--- src/rtl/booth_pkg.sv ---
// Shared types and constants for the booth_mult issue/collect controller.
package booth_pkg;

  typedef enum logic [1:0] {
    ST_IDLE  = 2'd0,
    ST_ISSUE = 2'd1,
    ST_WAIT  = 2'd2,
    ST_ERROR = 2'd3
  } issue_state_t;

  localparam int BOOTH_W_DEFAULT = 8;

  // Cycles from the ISSUE cycle's start edge through the finish-sampling cycle.
  function automatic int booth_latency(input int w);
    return 2 * w + 3;
  endfunction

endpackage

--- src/rtl/op_fifo.sv ---
// Synchronous operand FIFO; a push into a full FIFO is taken when a pop happens in the same cycle.
module op_fifo #(
  parameter int WIDTH = 16,
  parameter int DEPTH = 2
) (
  input  logic             clk_i,
  input  logic             rst_ni,
  input  logic             push_i,
  input  logic [WIDTH-1:0] data_i,
  input  logic             pop_i,
  output logic [WIDTH-1:0] data_o,
  output logic             full_o,
  output logic             empty_o
);

  localparam int AW = $clog2(DEPTH);

  logic [WIDTH-1:0] mem_q [DEPTH];
  logic [AW:0]      wr_q, wr_d;
  logic [AW:0]      rd_q, rd_d;
  logic             push_ok;
  logic             pop_ok;

  // Pointers carry one extra wrap bit so full and empty are distinguishable.
  assign empty_o = (wr_q == rd_q);
  assign full_o  = (wr_q[AW] != rd_q[AW]) && (wr_q[AW-1:0] == rd_q[AW-1:0]);
  assign push_ok = push_i && (!full_o || pop_i);
  assign pop_ok  = pop_i && !empty_o;
  assign data_o  = mem_q[rd_q[AW-1:0]];

  always_comb begin
    wr_d = wr_q;
    rd_d = rd_q;
    if (push_ok) wr_d = wr_q + 1'b1;
    if (pop_ok)  rd_d = rd_q + 1'b1;
  end

  always_ff @(posedge clk_i or negedge rst_ni) begin
    if (!rst_ni) begin
      wr_q <= '0;
      rd_q <= '0;
    end else begin
      wr_q <= wr_d;
      rd_q <= rd_d;
    end
  end

  always_ff @(posedge clk_i) begin
    if (push_ok) mem_q[wr_q[AW-1:0]] <= data_i;
  end

endmodule

--- src/rtl/booth_issue_ctrl.sv ---
// Buffers signed operand pairs, issues them to booth_mult one at a time, bypasses
// zero operands, collects results into a one-entry output register and watches for hangs.
module booth_issue_ctrl
  import booth_pkg::*;
#(
  parameter int W     = BOOTH_W_DEFAULT,
  parameter int DEPTH = 2,
  parameter int TMO   = 2 * W + 4
) (
  input  logic           clk,
  input  logic           reset_n,
  input  logic           in_valid,
  output logic           in_ready,
  input  logic [W-1:0]   in_a,
  input  logic [W-1:0]   in_b,
  output logic           out_valid,
  input  logic           out_ready,
  output logic [2*W-1:0] out_product,
  output logic           err,
  output logic           mult_start,
  output logic [W-1:0]   mult_a,
  output logic [W-1:0]   mult_b,
  input  logic [2*W-1:0] mult_product,
  input  logic           mult_finish,
  output issue_state_t   dbg_state
);

  localparam int WDW = $clog2(TMO + 1);

  issue_state_t   state_q, state_d;
  logic [WDW-1:0] wd_q, wd_d;
  logic           out_valid_q;
  logic [2*W-1:0] out_product_q;
  logic [W-1:0]   mult_a_q, mult_b_q;

  logic [2*W-1:0] head;
  logic           fifo_full, fifo_empty;
  logic           push, pop;
  logic           head_zero, out_free;
  logic           load;
  logic [2*W-1:0] load_val;
  logic           issue_load;

  // Both streams transfer on a rising edge where valid && ready; valid may not
  // depend on ready, and a source holds its data stable until the transfer.
  assign push      = in_valid && in_ready;
  assign in_ready  = reset_n && (state_q != ST_ERROR) && (!fifo_full || pop);
  assign head_zero = (head[2*W-1:W] == '0) || (head[W-1:0] == '0);
  assign out_free  = !out_valid_q || out_ready;

  op_fifo #(
    .WIDTH (2 * W),
    .DEPTH (DEPTH)
  ) u_fifo (
    .clk_i   (clk),
    .rst_ni  (reset_n),
    .push_i  (push),
    .data_i  ({in_a, in_b}),
    .pop_i   (pop),
    .data_o  (head),
    .full_o  (fifo_full),
    .empty_o (fifo_empty)
  );

  always_comb begin
    state_d    = state_q;
    wd_d       = wd_q;
    pop        = 1'b0;
    load       = 1'b0;
    load_val   = '0;
    issue_load = 1'b0;
    unique case (state_q)
      ST_IDLE: begin
        if (!fifo_empty) begin
          if (head_zero) begin
            if (out_free) begin
              pop  = 1'b1;
              load = 1'b1;
            end
          end else begin
            pop        = 1'b1;
            issue_load = 1'b1;
            state_d    = ST_ISSUE;
          end
        end
      end
      ST_ISSUE: begin
        wd_d    = '0;
        state_d = ST_WAIT;
      end
      ST_WAIT: begin
        // A finished result waiting on a full output register is not a hang.
        if (mult_finish) begin
          if (out_free) begin
            load     = 1'b1;
            load_val = mult_product;
            state_d  = ST_IDLE;
          end
        end else if (wd_q == WDW'(TMO - 1)) begin
          state_d = ST_ERROR;
        end else begin
          wd_d = wd_q + 1'b1;
        end
      end
      ST_ERROR: begin
        state_d = ST_ERROR;
      end
      default: begin
        state_d = ST_IDLE;
      end
    endcase
  end

  always_ff @(posedge clk or negedge reset_n) begin
    if (!reset_n) begin
      state_q       <= ST_IDLE;
      wd_q          <= '0;
      out_valid_q   <= 1'b0;
      out_product_q <= '0;
      mult_a_q      <= '0;
      mult_b_q      <= '0;
    end else begin
      state_q <= state_d;
      wd_q    <= wd_d;
      if (load) begin
        out_valid_q   <= 1'b1;
        out_product_q <= load_val;
      end else if (out_ready) begin
        out_valid_q <= 1'b0;
      end
      if (issue_load) begin
        mult_a_q <= head[2*W-1:W];
        mult_b_q <= head[W-1:0];
      end
    end
  end

  assign out_valid   = out_valid_q;
  assign out_product = out_product_q;
  assign mult_a      = mult_a_q;
  assign mult_b      = mult_b_q;
  assign mult_start  = (state_q == ST_ISSUE);
  assign err         = (state_q == ST_ERROR);
  assign dbg_state   = state_q;

endmodule

--- config.mk ---
export PLATFORM = ihp-sg13g2
export DESIGN_NAME = booth_issue_ctrl
export DESIGN_NICKNAME = d
export VERILOG_FILES = /design/src/rtl/booth_pkg.sv /design/src/rtl/op_fifo.sv /design/src/rtl/booth_issue_ctrl.sv
export SDC_FILE = /design/constraint.sdc
export NUM_CORES = 1
export LEC_CHECK = 0
export BUFFER_PORTS_ARGS = -buffer_cell sg13g2_buf_1
export CORE_MARGIN = 22
export CORE_UTILIZATION = 49
export CTS_CLUSTER_SIZE = 4
export DETAILED_ROUTE_END_ITERATION = 12
export GPL_TIMING_DRIVEN = 0
export HOLD_SLACK_MARGIN = 0.03
export PLACE_DENSITY = 0.74
export SYNTH_ARGS = -nofsm -noshare
export SYNTH_HDL_FRONTEND = slang
export SYNTH_SLANG_ARGS = --single-unit
--- constraint.sdc ---
create_clock -name clk -period 1.4 [get_ports clk]
set_clock_uncertainty 0.2 [all_clocks]
set_input_delay 0.14 -clock clk [delete_from_list [all_inputs] [get_ports clk]]
set_output_delay 0.14 -clock clk [all_outputs]
set_load 0.05 [all_outputs]
==> results by group, run 1 <==
Status
  • Status: finished with violations
  • Violated checks: fanout limit, setup timing

Route
  • First-pass detailed-route iteration total: 4
  • Via count: ~2900
  • Initial DRC Count: between 100 and 150
  • DRC errors left: 0
  • Post-route ant nets: 0
  • Total wire length: around 14000 microns
  • Vias per cell: between 5 and 6
  • Wirelength per Cell: 27.6 microns

Logic synthesis
  • Most common cell in the netlist: dfrbpq_1
  • Top cells by area, synth: dfrbpq_1 (60%), mux2_1 (19%), o21ai_1 (3.5%)
  • Post-synthesis xor/xnor area fraction: 1.63%
  • Seq cells post-synth: 76
  • Post-synthesis simple-gate area fraction: a little under a tenth
  • Number of warnings issued by yosys: 1
  • Syn avg cell area: about 22 sq um
  • Mux share of post-synthesis cell area: between 10% and 20%
  • Netlist Area Pre-Place: about 6200 sq um
  • Share of the synthesized area in the top cell type: between 50% and 60%
  • Post-synthesis sequential area ratio: 59.7%
  • Post-synth top cells: dfrbpq_1 (76), mux2_1 (66), nand2_1 (27)
  • Syn Inst Count: between 200 and 300
  • Largest family of logic cells by synthesized area: multiplexers
  • Area leader, netlist: dfrbpq_1
  • Post-synth top flop: dfrbpq_1
  • Post-synthesis compound-gate area fraction: about 5.6%
  • Count of cell types in the netlist: 27

Setup path
  • Cells along the critical path: nor4_2 -> nand2_1 -> a21o_1 -> nand3_1 -> buf_4 -> buf_16 -> buf_16 -> a21oi_2 -> buf_8
  • RR Endpoint: mult_a[6]
  • Slowest CP cell: dfrbpq_1
  • CP Launch Type: flop
  • R2R Path Start: u_fifo.mem_q[1][15]
  • CP Max Fanout: 3
  • Critical Path AT: 1.40 ns
  • R2R depth: 11
  • Crit end category: primary output
  • Req. time, crit path: about 1.1 ns
  • Flop-to-flop setup slack: -0.26 ns
  • Crit-path max cell delay: around 0.21 ns
  • Crit-path most repeated cell: buf_16
  • CP Capture Point: in_ready
  • Critical path startpoint: u_fifo.mem_q[1][15]
  • Critical path class: flop to primary output

Layout
  • Share of cells above drive strength 1: ~16%
  • Nets: between 500 and 600
  • Fill count: 459
  • # diodes: 0
  • Finished Layout Cells: 520
  • Area growth syn-to-layout: 49.4%
  • Final Cell Area: ~9300 sq um

Place
  • Dpl hpwl: around 9000 microns
  • Dpl ws: -1.04 ns
  • # placed instances: just over 400
  • GPL Wtd Cong: around 0.52
  • Port Buffers: 74
  • Placed cell areas: just over 7000 sq um

Floorplan
  • Initial Util: between 50% and 60%
  • Io pins: 75
  • Site Rows: 29
  • Total core area: approximately 12000 sq um
  • # Taps: 0
  • Die Span Y: about 160 microns
  • Die ar.: ~25000 sq um
  • Die Wd: between 150 and 200 microns

CTS
  • CTS sink cnt: 76
  • Worst-case clock buffer depth: 2
  • Worst-skew pair later-pin latency: between 0.3 and 0.4 ns
  • Clock root buffer: buf_4
  • # H-tree levels: 4
  • TritonCTS buffer count: 17
  • Clock transition at path regs: 0.04 ns
  • CTS tree: done

Timing
  • RSZ-0062 raised after global routing: yes
  • Fmax achieved: 0.574 GHz
  • Fin Hold WS: approximately 0.076 ns
  • Final period util: 124%
  • Worst Tran Pin Value: about 0.28 ns
  • Worst rel slew slack: around nine tenths
  • Final Setup Violations: 68
  • Worst setup margin: -0.341 ns
  • Final Hold Vio Count: 0
  • Max-fanout violation count: 1
  • Max Slew Vio Count: 0
  • Final worst path period need: about 1.7 ns

Hold path
  • Worst hold path class: input pin to async pin

Power and ir drop
  • Pwr per Cell Area: between 1000 and 1500 nW/um^2
  • Total power: roughly 0.011 W
  • Leakage: between 200 and 300 nW
  • Peak supply drop: between 0.02 and 0.025 V

Global route
  • Total GRT Usage: 7.98%
  • Gr ovfl total: 0
  • First-pass GRT wire length: approximately 21000 microns
  • Initial antenna violation count: 0
  • Vias in the first global route: 3000
  • Largest net degree at the start of global routing: 17

Run
  • Max Cap Violations: 0
## final cells by class
| cell class | instances | area, sq um | area share [%] |
|---|---|---|---|
| plain buffers | 11 | 254 | 2.73 |
| clock buffers | 28 | 472 | 5.06 |
| clock inverters | 4 | 21.8 | 0.234 |
| inverters | 21 | 114 | 1.23 |
| multi-input cells | 178 | 2360 | 25.3 |
| flip-flops and latches | 76 | 3740 | 40.1 |
| tie cells | 32 | 232 | 2.49 |
| repair buffers | 170 | 2120 | 22.8 |
## through the flow
step	utilization, %	setup TNS [ns]
global route	75.7	-17.25
finish	75.7	-12.09
detailed placement	58.2	-42.21
floorplan	-	-1.66
global placement	57.2	-53.37
CTS	72.7	-7.84
## placed cells by master (no fill, tap or decap), types with 2 or more instances in the layout
cell type,instances
buf_1,114
dfrbpq_1,68
mux2_1,66
dlygate4sd3_1,39
tiehi,32
buf_8,29
nand2_1,26
inv_1,25
o21ai_1,24
buf_16,12
buf_2,11
nor4_2,8
dfrbpq_2,8
nand2b_1,7
a21oi_2,5
nand3_1,5
nor2_1,5
xnor2_1,4
a21oi_1,4
buf_4,4
or2_1,3
xor2_1,3
nor3_1,3
nor2b_1,2
a21o_1,2
nand4_1,2
and2_1,2
## flip-flops by register name, indices dropped and copies added, names as in the netlist, 2 cells and up
signal	cells
wd_q	5
out_product	16
u_fifo.wr_q	2
u_fifo.rd_q	2
mult_b	8
dbg_state	2
mult_a	8
u_fifo.mem_q	32
## critical path: cells and delay by family, from the launching register on
family          cells  cell delay, ns
compound gates      2            0.20
buf+inv             4            0.34
flops               1            0.21
simple gates        3            0.32
## what timing repair did
action,4_1_cts,5_1_grt
hold buffers,39,0
pin swaps,11,9
setup buffers,23,21
hold endpoints to repair,61,0
endpoints found under the setup margin,72,72
gates resized for setup,70,34
## per-layer routing
layer	wire [microns]	share of wire [%]	global-route usage [%]
Metal5	0	0	0
Metal4	132	0.92	0
Metal2	8220	57	21.6
Metal3	6000	42	11.5
## report_power, final
part | internal, W | switching [W]
clock network | 0.000958 | 0.000612
logic | 0.00253 | 0.00221
registers | 0.00441 | 0.000502
total | 0.00790 | 0.00332
## worst min path at each step
stage / slack [ns] / cells past startpoint / endpoint
finish: 0.08 / 3 / wd_q[4]
floorplan: 0.04 / 0 / mult_a[0]
global route: 0.07 / 3 / wd_q[2]
global placement: 0.08 / 2 / out_product[2]
detailed placement: 0.09 / 2 / out_product[8]
CTS: 0.05 / 3 / wd_q[2]
## cells by family after synthesis
group           Yosys count
xor+xnor                  7
compound gates           36
other cells               1
simple gates             69
flops                    76
mux                      66
buf+inv                  33
No activity file was read; power rests on OpenSTA's default activity.
==> run 2, diff against run 1 <==
--- a/config.mk
+++ b/config.mk
@@ -12,7 +12,7 @@
 export DETAILED_ROUTE_END_ITERATION = 12
 export GPL_TIMING_DRIVEN = 0
 export HOLD_SLACK_MARGIN = 0.03
-export PLACE_DENSITY = 0.74
+export PLACE_DENSITY = 0.77
 export SYNTH_ARGS = -nofsm -noshare
 export SYNTH_HDL_FRONTEND = slang
 export SYNTH_SLANG_ARGS = --single-unit
==> run 2 against run 1 <==
Net effect: the flow still finishes with violations (fanout limit, setup timing); critical endpoint unchanged; final cell count fell by 2.7%; clock power barely moved; via count fell by 4.1%.
==> results by group, run 2 (synthesized netlist as in run 1, its figures left out) <==
CTS
  • Worst-skew pair later-pin latency: roughly 0.33 ns
  • CTS tree: done
  • Clock root buffer: buf_4
  • # H-tree levels: 4
  • CTS sink cnt: 76
  • Clock transition at path regs: 0.04 ns
  • TritonCTS buffer count: 17
  • Worst-case clock buffer depth: 2

Timing
  • Fmax achieved: around 0.54 GHz
  • Max Slew Vio Count: 0
  • RSZ-0062 raised after global routing: yes
  • Worst rel slew slack: roughly nine tenths
  • Max-fanout violation count: 1
  • Final worst path period need: 1.85 ns
  • Worst Tran Pin Value: just under 0.3 ns
  • Final setup TNS: -18.22 ns
  • Final Hold Vio Count: 0
  • Worst setup margin: -0.452 ns
  • Final period util: 132%
  • Final Setup Violations: roughly 70

Route
  • First-pass detailed-route iteration total: 4
  • Initial DRC Count: 178
  • Vias per cell: roughly 5.4
  • Wirelength per Cell: approximately 28 microns
  • Via count: between 2000 and 3000
  • Post-route ant nets: 0
  • Total wire length: approximately 14000 microns
  • DRC errors left: 0

Setup path
  • Crit end category: primary output
  • Cells along the critical path: buf_8 -> nor4_2 -> nor2b_1 -> o21ai_1 -> nand3_1 -> buf_4 -> buf_16 -> buf_16 -> a21oi_2 -> buf_8
  • Slowest CP cell: dfrbpq_1
  • Flop-to-flop setup slack: -0.31 ns
  • Critical Path AT: 1.51 ns
  • Crit path buf inv count: 5
  • Crit-path max cell delay: approximately 0.2 ns
  • Crit path max-delay family: buffers and inverters
  • Critical path class: flop to primary output
  • CP Launch Type: flop
  • CP Max Fanout: 6
  • Req. time, crit path: between 1 and 1.5 ns

Status
  • Violated checks: fanout limit, setup timing
  • Status: finished with violations

Layout
  • Commonest non-fill, non-tap cell in the layout: buf_1
  • Most frequent cells in the layout: buf_1 (107), dfrbpq_1 (72), mux2_1 (66), dlygate4sd3_1 (38), tiehi (32)
  • Fill count: between 400 and 500
  • Nets: approximately 530
  • Share of cells above drive strength 1: ~14%
  • Largest register FFs: 32
  • Final Cell Area: 9020 sq um
  • Area growth syn-to-layout: 44.6%
  • # diodes: 0

Power and ir drop
  • Leakage: 294 nW
  • Pwr per Cell Area: around 1200 nW/um^2
  • Peak supply drop: approximately 0.019 V

Global route
  • Initial antenna violation count: 0
  • First-pass GRT wire length: approximately 21000 microns
  • Vias in the first global route: 2968
  • Gr ovfl total: 0
  • Total GRT Usage: around 8.0%
  • Largest net degree at the start of global routing: 17

Run
  • Max Cap Violations: 0

Floorplan
  • Die Wd: ~160 microns
  • Die Span Y: 157 microns
  • # Taps: 0
  • Die ar.: between 20000 and 25000 sq um
  • Site Rows: 29
  • Io pins: 75
  • Total core area: roughly 12000 sq um
  • Initial Util: approximately half

Place
  • GPL Wtd Cong: between 0.5 and 0.6
  • Placed cell areas: 7170 sq um
  • Dpl hpwl: roughly 8900 microns
  • Port Buffers: 74

Hold path
  • Worst hold path class: input pin to async pin
[run 2: changes by cell type in the layout (fill, tap and decap cells not counted)]
cell,before,now
buf_1,114,107
buf_16,12,8
dfrbpq_1,68,72
dfrbpq_2,8,4
buf_2,11,9
buf_4,4,5
buf_8,29,28
dlygate4sd3_1,39,38
nor4_1,0,1
nor4_2,8,7
[run 2: what timing repair did]
action | CTS | global route
endpoints found under the setup margin | 72 | 73
hold buffers | 38 | 0
pin swaps | 9 | 4
endpoints found under the hold margin | 58 | 0
gates resized for setup | 65 | 9
setup buffers | 29 | 6
[run 2: report_power, final]
group / switching [W] / internal (W) / total, W
clock: 0.000594 / 0.000949 / 0.00154
sequential: 0.000482 / 0.00440 / 0.00489
combinational: 0.00217 / 0.00222 / 0.00440
[run 2: final timing paths]
| check | startpoint | to | depth (start not counted) |
|---|---|---|---|
| setup / recovery | u_fifo.rd_q[0] | in_ready | 10 |
| hold / removal | reset_n | dbg_state[0] | 3 |
| setup reg to reg | u_fifo.rd_q[0] | out_product[15] | 13 |
| hold reg to reg | out_product[14] | out_product[14] | 2 |
| max in group asynchronous | reset_n | out_product[13] | 4 |
| min in group clk | out_ready | dbg_state[1] | 4 |
[run 2: layer usage]
metal	up-vias	share of wire [%]	routed length [microns]	GRT usage, %
Metal5	-	0.13	18	0
Metal4	2	2.0	276	0.323
Metal3	58	41	5830	11.4
Metal2	1251	57	8020	21.4
Metal1	1443	-	-	-
[run 2: worst min-delay path, cell delays in order]
cell and delay, ns:
buf_2 0.08, buf_4 0.11, buf_2 0.14
[run 2: final cells by class]
cell class	count	area [sq um]	share of cell area, %
sequential	76	3730	41.3
timing repair buffer	158	1900	21.0
tie	32	232	2.57
clock buffer	27	464	5.15
clock inverter	4	21.8	0.241
multi-input combinational	178	2350	26.0
inverter	21	114	1.27
buffer	10	214	2.37
[run 2: metrics by stage]
stage               setup WS [ns]  hold WS [ns]  std cells  total power (W)  util, %
finish                     -0.452        0.0686        506           0.0108     73.3
global route               -0.553        0.0532        506           0.0113     73.3
CTS                        -0.347        0.0391        501           0.0106     72.3
detailed placement          -1.25        0.0877        410          0.00820     58.2
global placement            -1.06        0.0861        393          0.00803     57.2
floorplan                 -0.0946        0.0356        319          0.00735        -
==> run 3, diff against run 2 <==
--- a/config.mk
+++ b/config.mk
@@ -7,12 +7,13 @@
 export LEC_CHECK = 0
 export BUFFER_PORTS_ARGS = -buffer_cell sg13g2_buf_1
 export CORE_MARGIN = 22
-export CORE_UTILIZATION = 49
+export CORE_UTILIZATION = 51
+export CTS_BUF_LIST = sg13g2_buf_4 sg13g2_buf_8
 export CTS_CLUSTER_SIZE = 4
 export DETAILED_ROUTE_END_ITERATION = 12
 export GPL_TIMING_DRIVEN = 0
 export HOLD_SLACK_MARGIN = 0.03
-export PLACE_DENSITY = 0.77
+export PLACE_DENSITY = 0.8
 export SYNTH_ARGS = -nofsm -noshare
 export SYNTH_HDL_FRONTEND = slang
 export SYNTH_SLANG_ARGS = --single-unit
==> run 3 against run 2 <==
Net effect: the run still ends with fanout limit, setup timing unresolved; maximum frequency rose by 2.7%; via count rose by 6.8%; sequential share of layout area fell by 1.0 points; utilization rose by 3.3 points; largest power group unchanged; critical path depth fell by 1; clock power barely moved; first-iteration DRC count fell by 7.9%; non-clock buffer count rose by 15; final cell count rose by 3.2%; register-to-register slack barely moved; sequential power rose by 0.8%; worst setup slack improved by 0.049 ns; critical endpoint unchanged.
==> results by group, run 3 (synthesized netlist as in run 1, its figures left out) <==
Status
  • Status: finished with violations
  • Violated checks: fanout limit, setup timing

Global route
  • First-pass GRT wire length: around 21000 microns
  • Largest net degree at the start of global routing: 17
  • Vias in the first global route: about 3000
  • Gr ovfl total: 0
  • Total GRT Usage: 8.24%
  • Initial antenna violation count: 0

Setup path
  • Critical path startpoint: u_fifo.mem_q[0][12]
  • R2R depth: 11
  • Cells along the critical path: nor4_2 -> a21oi_1 -> a21o_1 -> nand3_1 -> buf_4 -> buf_16 -> buf_16 -> a21oi_2 -> buf_8
  • Slowest CP cell: dfrbpq_2
  • Flop-to-flop setup slack: -0.32 ns
  • Crit path buf inv count: 4
  • Crit end category: primary output
  • CP Launch Type: flop
  • Critical Path AT: 1.46 ns
  • Req. time, crit path: around 1.1 ns
  • R2R Path Start: u_fifo.mem_q[0][12]
  • Crit-path max cell delay: approximately 0.2 ns
  • CP Max Fanout: 3
  • Crit path max-delay family: buffers and inverters
  • Crit-path most repeated cell: buf_16
  • Levels on crit path: 9
  • RR Endpoint: mult_a[4]
  • Critical path class: flop to primary output
  • CP Capture Point: in_ready

Timing
  • Max-fanout violation count: 1
  • Worst setup margin: -0.403 ns
  • Worst Tran Pin Value: roughly 0.28 ns
  • Final Setup Violations: between 60 and 70
  • Final worst path period need: around 1.8 ns
  • Max Slew Vio Count: 0
  • RSZ-0062 raised after global routing: yes
  • Fin Hold WS: about 0.057 ns
  • Fmax achieved: approximately 0.55 GHz
  • Worst rel slew slack: 89.0%
  • Final Hold Vio Count: 0
  • Final period util: 129%
  • Final setup TNS: -16.21 ns

Layout
  • Most frequent cells in the layout: buf_1 (106), dfrbpq_1 (67), mux2_1 (66), dlygate4sd3_1 (39), inv_1 (36)
  • # diodes: 0
  • Finished Layout Cells: about 520
  • Share of cells above drive strength 1: between 10% and 20%
  • Commonest non-fill, non-tap cell in the layout: buf_1
  • Nets: 546
  • Area growth syn-to-layout: 48.7%
  • Largest register FFs: 32

Route
  • DRC errors left: 0
  • Via count: 2941
  • First-pass detailed-route iteration total: 4
  • Total wire length: approximately 15000 microns
  • Post-route ant nets: 0
  • Routed Metal4 length: 502 microns
  • Vias per cell: 5.63
  • Initial DRC Count: between 150 and 200
  • Wirelength per Cell: around 28 microns
  • Metal3 WL post-DR: 5700 microns
  • WL Metal2: between 8000 and 9000 microns

Floorplan
  • Die Span Y: roughly 150 microns
  • Die ar.: between 20000 and 25000 sq um
  • Initial Util: between 50% and 60%
  • Die Wd: roughly 150 microns
  • # Taps: 0
  • Io pins: 75
  • Total core area: 12100 sq um
  • Site Rows: 29

CTS
  • TritonCTS buffer count: 17
  • Worst-case clock buffer depth: 2
  • # H-tree levels: 4
  • CTS sink cnt: 76
  • Clock transition at path regs: 0.04 ns
  • Clock root buffer: buf_4
  • Worst-skew pair later-pin latency: 0.34 ns
  • CTS tree: done

Power and ir drop
  • Peak supply drop: 0.0100 V
  • Leakage: around 280 nW
  • Pwr per Cell Area: roughly 1200 nW/um^2

Hold path
  • Worst hold path class: input pin to async pin

Place
  • # placed instances: 410
  • Dpl hpwl: between 9000 and 10000 microns
  • GPL Wtd Cong: between 0.5 and 0.6
  • Port Buffers: 74

Run
  • Max Cap Violations: 0
## run 3: worst min path at each step
stage                         start               to  slack [ns]  cells past startpoint
global route                reset_n        mult_a[7]        0.04                      2
detailed placement   out_product[9]   out_product[9]        0.09                      2
floorplan                   reset_n        mult_a[0]        0.04                      0
finish                      reset_n        mult_a[7]        0.06                      2
CTS                         reset_n        mult_a[7]        0.04                      2
global placement    out_product[15]  out_product[15]        0.09                      2
## run 3: cell type report
class	count	area [sq um]
sequential	76	3740
timing repair buffer	172	2140
clock inverter	15	81.6
clock buffer	17	392
multi-input combinational	178	2360
fill	406	2830
buffer	11	223
inverter	21	114
tie	32	232
## run 3: metrics by stage
step           setup slack, ns  total power (W)  instance area, sq um  util, %
4_1_cts                 -0.371           0.0106                  8960     74.0
2_1_floorplan          -0.0946          0.00735                  6510        -
3_5_place_dp             -1.10          0.00821                  7170     59.2
3_3_place_gp             -1.01          0.00802                  7040     58.2
5_1_grt                 -0.481           0.0116                  9270     76.6
6_report                -0.403           0.0112                  9270     76.6
## run 3: layer usage
layer	up-vias	global-route usage, %	part of all wire (%)
Metal1	1480	-	-
Metal5	-	0	0.069
Metal3	87	11.5	39
Metal2	1372	22.7	57
Metal4	2	0.193	3.4
## run 3: power by group
| group | internal [W] | total, W | switching [W] |
|---|---|---|---|
| sequential | 0.00442 | 0.00493 | 0.000516 |
| clock | 0.000894 | 0.00152 | 0.000623 |
| combinational | 0.00251 | 0.00475 | 0.00224 |
| total | 0.00782 | 0.0112 | 0.00338 |
## run 3: what timing repair did
item,in CTS,in global routing
hold buffers,40,0
endpoints found under the hold margin,57,0
setup buffers,20,25
resized for setup,66,28
endpoints found under the setup margin,72,72
pin swaps,10,8
